File: config.mk
export PLATFORM = asap7
export DESIGN_NAME = mesh_traffic_seq_flat
export DESIGN_NICKNAME = d
export VERILOG_FILES = /design/src/rtl/mesh_traffic_seq_if.sv /design/src/rtl/mesh_traffic_seq.sv /design/src/flat_wrapper.sv
export SDC_FILE = /design/constraint.sdc
export NUM_CORES = 1
export LEC_CHECK = 0
export ABC_AREA = 1
export ABC_CLOCK_PERIOD_IN_PS = 250
export BUFFER_PORTS_ARGS = -buffer_cell BUFx2_ASAP7_75t_R
export CORE_UTILIZATION = 48
export CORNER = BC
export DETAILED_ROUTE_END_ITERATION = 8
export GPL_ROUTABILITY_DRIVEN = 0
export GPL_TIMING_DRIVEN = 0
export HOLD_SLACK_MARGIN = 12.0
export PLACE_DENSITY_LB_ADDON = 0.08
export SYNTH_ARGS = -nofsm -noshare
export SYNTH_HDL_FRONTEND = slang
export SYNTH_SLANG_ARGS = --single-unit
export TNS_END_PERCENT = 20
File: constraint.sdc
# times in ps, capacitances in fF
create_clock -name clk -period 250 [get_ports clk]
set_input_delay 37.5 -clock clk [delete_from_list [all_inputs] [get_ports clk]]
set_output_delay 37.5 -clock clk [all_outputs]
set_load 0.5 [all_outputs]
File: src/rtl/mesh_traffic_seq_if.sv
// Bus between the traffic sequencer, its controller and the mesh.
// Carries the sweep control, the PE configuration/finish-flag signals
// and the per-pattern result report.
interface mesh_traffic_seq_if #(
    parameter int CNT_W = 16
);
    // Sweep control
    logic               start;
    logic               abort;
    logic [7:0]         pattern_mask;

    // Finish flags coming back from the mesh
    logic [7:0]         pe_task_send_finish_flag;
    logic [7:0]         pe_task_receive_finish_flag;

    // PE configuration driven into the mesh
    logic [7:0]         pe_enable;
    logic [7:0]         pe_dbg_mode_wire;
    logic [7:0]         pe_flush_wire;
    logic [23:0]        pe_send_num_wire;
    logic [23:0]        pe_receive_num_wire;
    logic [31:0]        pe_rate_wire;
    logic [31:0]        pe_mode_wire;
    logic [191:0]       pe_dst_seq_wire;

    // Status and per-pattern results
    logic               busy;
    logic               done;
    logic               result_valid;
    logic [2:0]         result_pattern;
    logic [CNT_W-1:0]   result_cycles;
    logic               result_timeout;

    // Sequencer side
    modport master (
        input  start, abort, pattern_mask,
        input  pe_task_send_finish_flag, pe_task_receive_finish_flag,
        output pe_enable, pe_dbg_mode_wire, pe_flush_wire,
        output pe_send_num_wire, pe_receive_num_wire,
        output pe_rate_wire, pe_mode_wire, pe_dst_seq_wire,
        output busy, done, result_valid, result_pattern,
        output result_cycles, result_timeout
    );

    // Controller / mesh side
    modport slave (
        output start, abort, pattern_mask,
        output pe_task_send_finish_flag, pe_task_receive_finish_flag,
        input  pe_enable, pe_dbg_mode_wire, pe_flush_wire,
        input  pe_send_num_wire, pe_receive_num_wire,
        input  pe_rate_wire, pe_mode_wire, pe_dst_seq_wire,
        input  busy, done, result_valid, result_pattern,
        input  result_cycles, result_timeout
    );
endinterface

File: src/rtl/mesh_traffic_seq.sv
// Synthetic traffic-pattern sequencer for the 8-PE mesh.
// On start it walks the selected patterns in ascending order; each one is
// loaded from a small ROM, flushed, run until every PE reports finished or
// the run counter hits TIMEOUT, and its latency is reported.
module mesh_traffic_seq #(
    parameter int FLUSH_CYC = 4,
    parameter int CNT_W     = 16,
    parameter int TIMEOUT   = 5000
) (
    input  logic                  clk,
    input  logic                  rst_n,
    mesh_traffic_seq_if.master    bus
);

    typedef enum logic [2:0] {
        S_IDLE,
        S_SCAN,
        S_LOAD,
        S_FLUSH,
        S_RUN,
        S_REPORT,
        S_FIN
    } state_t;

    typedef struct packed {
        logic [7:0]   dbg;
        logic [23:0]  send;
        logic [23:0]  recv;
        logic [31:0]  rate;
        logic [31:0]  mode;
        logic [191:0] dst;
    } cfg_t;

    localparam int               FL_W    = (FLUSH_CYC < 2) ? 1 : $clog2(FLUSH_CYC);
    localparam logic [FL_W-1:0]  FL_LAST = FL_W'(FLUSH_CYC - 1);
    localparam logic [CNT_W-1:0] CNT_MAX = '1;

    // Widen a list of eight 3-bit destinations (PE7 in the top digit) into
    // the mesh's 24-bit-per-PE destination bus.
    function automatic logic [191:0] expand_dst(input logic [23:0] d);
        logic [191:0] r;
        r = '0;
        for (int i = 0; i < 8; i++) begin
            r[24*i +: 24] = {21'd0, d[3*i +: 3]};
        end
        return r;
    endfunction

    // Pattern ROM. Destination lists are written as octal digits PE7..PE0.
    function automatic cfg_t rom(input logic [2:0] p);
        cfg_t c;
        // NOTE: every field gets its default before the case, so no path
        // through the decode leaves a field unassigned (no latch inferred).
        c.dbg  = 8'hFF;
        c.send = 24'h249249;
        c.recv = 24'h249249;
        c.rate = 32'h0;
        c.mode = 32'h1111_1111;
        c.dst  = '0;
        case (p)
            3'd0: c.dst = expand_dst(24'o01234567);   // complement
            3'd1: c.dst = expand_dst(24'o73516240);   // reverse
            3'd2: c.dst = expand_dst(24'o73625140);   // rotation
            3'd3: c.dst = expand_dst(24'o75316420);   // shuffle
            3'd4: c.dst = expand_dst(24'o21076543);   // tornado
            3'd5: c.dst = expand_dst(24'o07654321);   // neighbor
            3'd6: begin                               // hotspot into PE0
                c.send = 24'h249248;
                c.recv = 24'h000007;
            end
            3'd7: begin                               // turn
                c.send = 24'hFFFFFF;
                c.recv = 24'hFFFFFF;
                c.mode = 32'h0;
            end
            default: ;
        endcase
        return c;
    endfunction

    state_t           state;
    logic [3:0]       idx;          // bit 3 set means the scan ran past pattern 7
    logic [7:0]       mask_q;
    logic [FL_W-1:0]  flush_cnt;
    logic [CNT_W-1:0] run_cnt;
    cfg_t             cfg_next;

    logic flags_clear;
    logic flags_full;
    logic run_at_limit;

    assign flags_clear  = (bus.pe_task_send_finish_flag == 8'h00) &&
                          (bus.pe_task_receive_finish_flag == 8'h00);
    assign flags_full   = (bus.pe_task_send_finish_flag == 8'hFF) &&
                          (bus.pe_task_receive_finish_flag == 8'hFF);
    assign run_at_limit = (32'(run_cnt) >= 32'(TIMEOUT));
    assign cfg_next     = rom(idx[2:0]);

    // Sweep FSM with every output registered alongside the state.
    // NOTE: all sequential state uses non-blocking assignments so every
    // register samples pre-edge values, independent of statement order.
    always_ff @(posedge clk or negedge rst_n) begin
        if (!rst_n) begin
            state                   <= S_IDLE;
            idx                     <= '0;
            mask_q                  <= '0;
            flush_cnt               <= '0;
            run_cnt                 <= '0;
            bus.pe_enable           <= '0;
            bus.pe_dbg_mode_wire    <= '0;
            bus.pe_flush_wire       <= '0;
            bus.pe_send_num_wire    <= '0;
            bus.pe_receive_num_wire <= '0;
            bus.pe_rate_wire        <= '0;
            bus.pe_mode_wire        <= '0;
            bus.pe_dst_seq_wire     <= '0;
            bus.busy                <= 1'b0;
            bus.done                <= 1'b0;
            bus.result_valid        <= 1'b0;
            bus.result_pattern      <= '0;
            bus.result_cycles       <= '0;
            bus.result_timeout      <= 1'b0;
        end else if (bus.abort) begin
            // Abandon the sweep silently; configuration buses keep their value.
            state             <= S_IDLE;
            bus.pe_enable     <= '0;
            bus.pe_flush_wire <= '0;
            bus.busy          <= 1'b0;
            bus.done          <= 1'b0;
            bus.result_valid  <= 1'b0;
        end else begin
            bus.done         <= 1'b0;
            bus.result_valid <= 1'b0;
            case (state)
                S_IDLE: begin
                    if (bus.start) begin
                        mask_q   <= bus.pattern_mask;
                        idx      <= '0;
                        bus.busy <= 1'b1;
                        state    <= S_SCAN;
                    end
                end
                S_SCAN: begin
                    if (idx[3]) begin
                        bus.done <= 1'b1;
                        state    <= S_FIN;
                    end else if (mask_q[idx[2:0]]) begin
                        bus.pe_enable           <= '0;
                        bus.pe_dbg_mode_wire    <= cfg_next.dbg;
                        bus.pe_send_num_wire    <= cfg_next.send;
                        bus.pe_receive_num_wire <= cfg_next.recv;
                        bus.pe_rate_wire        <= cfg_next.rate;
                        bus.pe_mode_wire        <= cfg_next.mode;
                        bus.pe_dst_seq_wire     <= cfg_next.dst;
                        state                   <= S_LOAD;
                    end else begin
                        idx <= idx + 4'd1;
                    end
                end
                S_LOAD: begin
                    bus.pe_flush_wire <= 8'hFF;
                    flush_cnt         <= '0;
                    state             <= S_FLUSH;
                end
                S_FLUSH: begin
                    // Leave only once the minimum hold is met and the mesh is quiet.
                    if (flush_cnt == FL_LAST && flags_clear) begin
                        bus.pe_flush_wire <= '0;
                        bus.pe_enable     <= 8'hFF;
                        run_cnt           <= CNT_W'(1);
                        state             <= S_RUN;
                    end else if (flush_cnt != FL_LAST) begin
                        flush_cnt <= flush_cnt + 1'b1;
                    end
                end
                S_RUN: begin
                    // Completion is tested first so it wins a tie with timeout.
                    if (flags_full || run_at_limit) begin
                        bus.pe_enable      <= '0;
                        bus.result_valid   <= 1'b1;
                        bus.result_pattern <= idx[2:0];
                        bus.result_cycles  <= run_cnt;
                        bus.result_timeout <= ~flags_full;
                        state              <= S_REPORT;
                    end else if (run_cnt != CNT_MAX) begin
                        run_cnt <= run_cnt + 1'b1;
                    end
                end
                S_REPORT: begin
                    idx   <= idx + 4'd1;
                    state <= S_SCAN;
                end
                S_FIN: begin
                    bus.busy <= 1'b0;
                    state    <= S_IDLE;
                end
                default: state <= S_IDLE;
            endcase
        end
    end

endmodule
File: src/flat_wrapper.sv
// flat-port wrapper written by rule: the top's interface ports become plain ports
module mesh_traffic_seq_flat 
#(
    parameter int FLUSH_CYC = 4,
    parameter int CNT_W     = 16,
    parameter int TIMEOUT   = 5000
)
  (clk, rst_n, bus_start, bus_abort, bus_pattern_mask, bus_pe_task_send_finish_flag, bus_pe_task_receive_finish_flag, bus_pe_enable, bus_pe_dbg_mode_wire, bus_pe_flush_wire, bus_pe_send_num_wire, bus_pe_receive_num_wire, bus_pe_rate_wire, bus_pe_mode_wire, bus_pe_dst_seq_wire, bus_busy, bus_done, bus_result_valid, bus_result_pattern, bus_result_cycles, bus_result_timeout);
  mesh_traffic_seq_if #(.CNT_W(CNT_W)) bus_i ();
  input  logic clk;
  input  logic rst_n;
  input wire logic [$bits(bus_i.start)-1:0] bus_start;
  input wire logic [$bits(bus_i.abort)-1:0] bus_abort;
  input wire logic [$bits(bus_i.pattern_mask)-1:0] bus_pattern_mask;
  input wire logic [$bits(bus_i.pe_task_send_finish_flag)-1:0] bus_pe_task_send_finish_flag;
  input wire logic [$bits(bus_i.pe_task_receive_finish_flag)-1:0] bus_pe_task_receive_finish_flag;
  output wire logic [$bits(bus_i.pe_enable)-1:0] bus_pe_enable;
  output wire logic [$bits(bus_i.pe_dbg_mode_wire)-1:0] bus_pe_dbg_mode_wire;
  output wire logic [$bits(bus_i.pe_flush_wire)-1:0] bus_pe_flush_wire;
  output wire logic [$bits(bus_i.pe_send_num_wire)-1:0] bus_pe_send_num_wire;
  output wire logic [$bits(bus_i.pe_receive_num_wire)-1:0] bus_pe_receive_num_wire;
  output wire logic [$bits(bus_i.pe_rate_wire)-1:0] bus_pe_rate_wire;
  output wire logic [$bits(bus_i.pe_mode_wire)-1:0] bus_pe_mode_wire;
  output wire logic [$bits(bus_i.pe_dst_seq_wire)-1:0] bus_pe_dst_seq_wire;
  output wire logic [$bits(bus_i.busy)-1:0] bus_busy;
  output wire logic [$bits(bus_i.done)-1:0] bus_done;
  output wire logic [$bits(bus_i.result_valid)-1:0] bus_result_valid;
  output wire logic [$bits(bus_i.result_pattern)-1:0] bus_result_pattern;
  output wire logic [$bits(bus_i.result_cycles)-1:0] bus_result_cycles;
  output wire logic [$bits(bus_i.result_timeout)-1:0] bus_result_timeout;
  assign bus_i.start = bus_start;
  assign bus_i.abort = bus_abort;
  assign bus_i.pattern_mask = bus_pattern_mask;
  assign bus_i.pe_task_send_finish_flag = bus_pe_task_send_finish_flag;
  assign bus_i.pe_task_receive_finish_flag = bus_pe_task_receive_finish_flag;
  assign bus_pe_enable = bus_i.pe_enable;
  assign bus_pe_dbg_mode_wire = bus_i.pe_dbg_mode_wire;
  assign bus_pe_flush_wire = bus_i.pe_flush_wire;
  assign bus_pe_send_num_wire = bus_i.pe_send_num_wire;
  assign bus_pe_receive_num_wire = bus_i.pe_receive_num_wire;
  assign bus_pe_rate_wire = bus_i.pe_rate_wire;
  assign bus_pe_mode_wire = bus_i.pe_mode_wire;
  assign bus_pe_dst_seq_wire = bus_i.pe_dst_seq_wire;
  assign bus_busy = bus_i.busy;
  assign bus_done = bus_i.done;
  assign bus_result_valid = bus_i.result_valid;
  assign bus_result_pattern = bus_i.result_pattern;
  assign bus_result_cycles = bus_i.result_cycles;
  assign bus_result_timeout = bus_i.result_timeout;
  mesh_traffic_seq #(.FLUSH_CYC(FLUSH_CYC), .CNT_W(CNT_W), .TIMEOUT(TIMEOUT)) u_core (.clk(clk), .rst_n(rst_n), .bus(bus_i));
endmodule
==> metrics.md <==
| Metric | Value |
|---|---|
| # setup viols final | `0` |
| Setup crit end kind | `output pin` |
| First-pass GRT wire length | `3.20 mm` |
| PwrDens | `16,000 nW/µm²` |
| Worst Tran Pin Value | `130 ps` |
| Post-CTS sizing | `0` |
| Highest clock rate | `4320 MHz` |
| Post-CTS setup repair buffer count | `0` |
| Tmin final | `232 ps` |
| Async set-reset flop share out of synthesis | `1.00` |
| TritonRoute pass-1 iters | `4` |
| DR iter-0 viols | `111` |
| Setup TNS | `0 ps` |
| RSZ-0062 raised after global routing | `false` |
| Die Width | `16.0 µm` |
| Multi-input gate area | `33.8 µm²` |
| Hold_buf cts | `15` |
| GR M4 Demand/Resource | `0.0360` |
| TritonCTS Buffers | `9` |
| Post-route setup slack | `18.5 ps` |
| M3 usage | `0.188` |
| Die H | `16.0 µm` |
| Routed WL | `2.06 mm` |
| Fillers | `1,200` |
| # diodes | `0` |
| I/O pin count | `379` |
| Max-cap violations | `0` |
| P&R area growth vs syn | `32.9%` |
| Ys flop type | `DFFASRHQNx1` |
| CP peak stage delay | `59 ps` |
| Vias in the first global route | `6,322` |
| Clock Sinks | `83` |
| Clk Tree Root Cell | `BUFx4` |
| Die Area | `257 µm²` |
| CP max stage cell | `INVx1` |
| Max Slew Vio Count | `0` |
| Cell chain of the critical path | `INVx1 -> BUFx2 -> BUFx2` |
| Mapped Cells | `840` |
| WHS Path Cells | `4` |
| Syn avg cell area | `0.113 µm²` |
| Clk pin slew, worst setup/hold paths | `20 ps` |
| GRT Residual Overflow | `0` |
| Critical path depth in cells | `3` |
| Clock Latency Late Sink | `49 ps` |
| Worst EP required | `213 ps` |
| Reg-to-reg slack, setup | `22 ps` |
| Core area | `193 µm²` |
| Synthesized flop and latch total | `83` |
| Crit path buffers/inverters | `3` |
| Busiest grt layer | `M2` |
| Final hold violation count | `0` |
| Worst Path Max Fanout | `31` |
| Initial Util | `0.491` |
| Post-Syn Area | `94.6 µm²` |
| Via count | `7,197` |
| Max-slew headroom | `0.593` |
| Startpoint types | `flip-flop` |
| Final worst-path cycle share | `0.926` |
| Via count normalized by instance count | `5.01` |
| Most used cell, CP | `BUFx2` |
| Top-area cell type share of the netlist area | `0.333` |
| Site Rows | `51` |
| Share of cells above drive strength 1 | `0.428` |
| Setup Skew | `3.76 ps` |
| Hpwl dp | `1.73 mm` |
| Gr usage total | `0.0951` |
| Crit path max-delay family | `buffers and inverters` |
| Ys Warns | `1` |
| Post-route ant nets | `0` |
| # DRC | `0` |
| R2R depth | `9` |
| Leak Pwr | `76.2 nW` |
| CP Class | `flip-flop to output pin` |
| VDD IR-drop max | `0.00605 V` |
| Largest net degree at the start of global routing | `84` |
| Distinct cells, synth | `32` |
| M2 GRT Util | `0.203` |
| Drt wl/cell | `1.43 µm` |
| Hold crit path type | `primary input to flip-flop` |
| CTS max path bufs | `2` |
| I/O Buffers | `153` |
| Cell taking the most area after synthesis | `DFFASRHQNx1` |
| Crit path DAT | `194 ps` |
| Seq/Total Area, Yosys | `0.333` |
| H-Tree Depth | `3` |
| Sequential cell area | `31.5 µm²` |
| CTS tree | `built` |
| Outcome | `completed` |
| Post-place setup slack | `27.2 ps` |
| Post-layout nets | `1,359` |
| Ranking of synthesized cells by area | `DFFASRHQNx1, BUFx2, NOR2x1` |
==> registers in the layout, summed over array words and instances (netlist names) <==
register                        count
u_core.bus.result_pattern           3
u_core.mask_q                       8
u_core.idx                          4
u_core.bus.result_timeout           1
u_core.bus.pe_enable                1
u_core.bus.pe_dst_seq_wire         20
u_core.bus.result_valid             1
u_core.bus.busy                     1
u_core.bus.pe_receive_num_wire      4
u_core.bus.pe_flush_wire            1
u_core.bus.pe_mode_wire             1
u_core.bus.result_cycles           16
u_core.state                        3
u_core.bus.done                     1
u_core.run_cnt                     16
u_core.flush_cnt                    2
==> cell families after synthesis <==
logic type,Yosys count,share of synthesized area
buf+inv,422,0.309
simple gates,194,0.197
compound gates,133,0.150
flops,83,0.333
xor+xnor,6,0.0102
other cells,2,0.000925
==> worst register-to-register path: stages, from the launching register on <==
cell and delay (ps):
DFFASRHQNx1 65, INVx4 17, AND3x4 23, BUFx6f 18, INVx3 15, NOR2x2 16
INVx2 12, NAND2x2 12, BUFx6f 22, OAI21x1 14
==> per-layer routing <==
| layer | part of all wire | routed length, µm |
|---|---|---|
| M7 | 0 | 0 |
| M6 | 0 | 0 |
| M5 | 0.076 | 157 |
| M4 | 0.096 | 197 |
| M3 | 0.47 | 958 |
| M2 | 0.36 | 745 |
==> path summary, 6_finish.rpt <==
kind / from / end
worst min register to register: u_core.bus.pe_receive_num_wire[0]$_DFFE_PN0P_ / u_core.bus.pe_receive_num_wire[0]$_DFFE_PN0P_
worst max-delay path: u_core.bus.pe_receive_num_wire[22]$_DFFE_PN0P_ / bus_pe_send_num_wire[7]
worst min-delay path: bus_abort / u_core.run_cnt[5]$_DFFE_PN0P_
min in group asynchronous: rst_n / u_core.bus.result_cycles[8]$_DFFE_PN0P_
worst max register to register: u_core.state[2]$_DFFE_PN0P_ / u_core.run_cnt[2]$_DFFE_PN0P_
max in group asynchronous: rst_n / u_core.bus.pe_dst_seq_wire[169]$_DFFE_PN0P_
==> through the flow <==
stage                util  cells  power [mW]  hold slack (ps)  instance area [µm²]
floorplan               -   1146        1.49             20.6                  108
global placement    0.634   1401        1.70             36.9                  122
detailed placement  0.634   1401        1.70             37.0                  122
CTS                 0.648   1431        2.02             12.1                  125
global route        0.653   1437        2.10             17.0                  126
finish              0.653   1437        2.02             18.9                  126
==> Yosys cell counts, types with 3 or more instances <==
master	instances
BUFx2	305
INVx1	92
DFFASRHQNx1	83
NOR2x1	76
NAND2x1	65
OAI21x1	56
AO21x1	41
AOI21x1	17
AND2x2	13
AND3x1	13
OA21x2	11
BUFx6f	8
NOR2x2	8
BUFx3	6
NAND3x1	6
XOR2x2	5
AO21x2	4
INVx2	4
NOR3x1	4
BUFx12f	3
INVx3	3
==> power by group <==
| group | total [mW] | internal [mW] | switching [mW] |
|---|---|---|---|
| registers | 0.640 | 0.557 | 0.0828 |
| clock network | 0.314 | 0.127 | 0.187 |
| logic | 1.06 | 0.505 | 0.559 |
| total | 2.02 | 1.19 | 0.829 |
==> layout by cell type (no fill, tap or decap), drive strengths merged <==
| cell type | instances |
|---|---|
| AOI21 | 17 |
| AND2 | 15 |
| INV | 105 |
| BUF | 506 |
| NAND3 | 6 |
| XNOR2 | 1 |
| XOR2 | 5 |
| NOR2 | 84 |
| OR2 | 2 |
| AND3 | 15 |
| AO21 | 45 |
| TIELO | 225 |
| OAI21 | 56 |
| TIEHI | 83 |
| OA211 | 2 |
| DFFASRHQN | 83 |
| NOR3 | 4 |
| OR5 | 1 |
| OA21 | 11 |
| NAND2 | 67 |
| AOI22 | 2 |
==> final cells by class <==
type	instances	area share
Multi-Input combinational cell	333	0.269
Sequential cell	83	0.250
Buffer	322	0.197
Tie cell	308	0.107
Timing Repair Buffer	174	0.105
Inverter	100	0.0363
Tap cell	102	0.0237
Clock buffer	10	0.00916
Clock inverter	5	0.00359
Power figures use the tool's default switching activity.
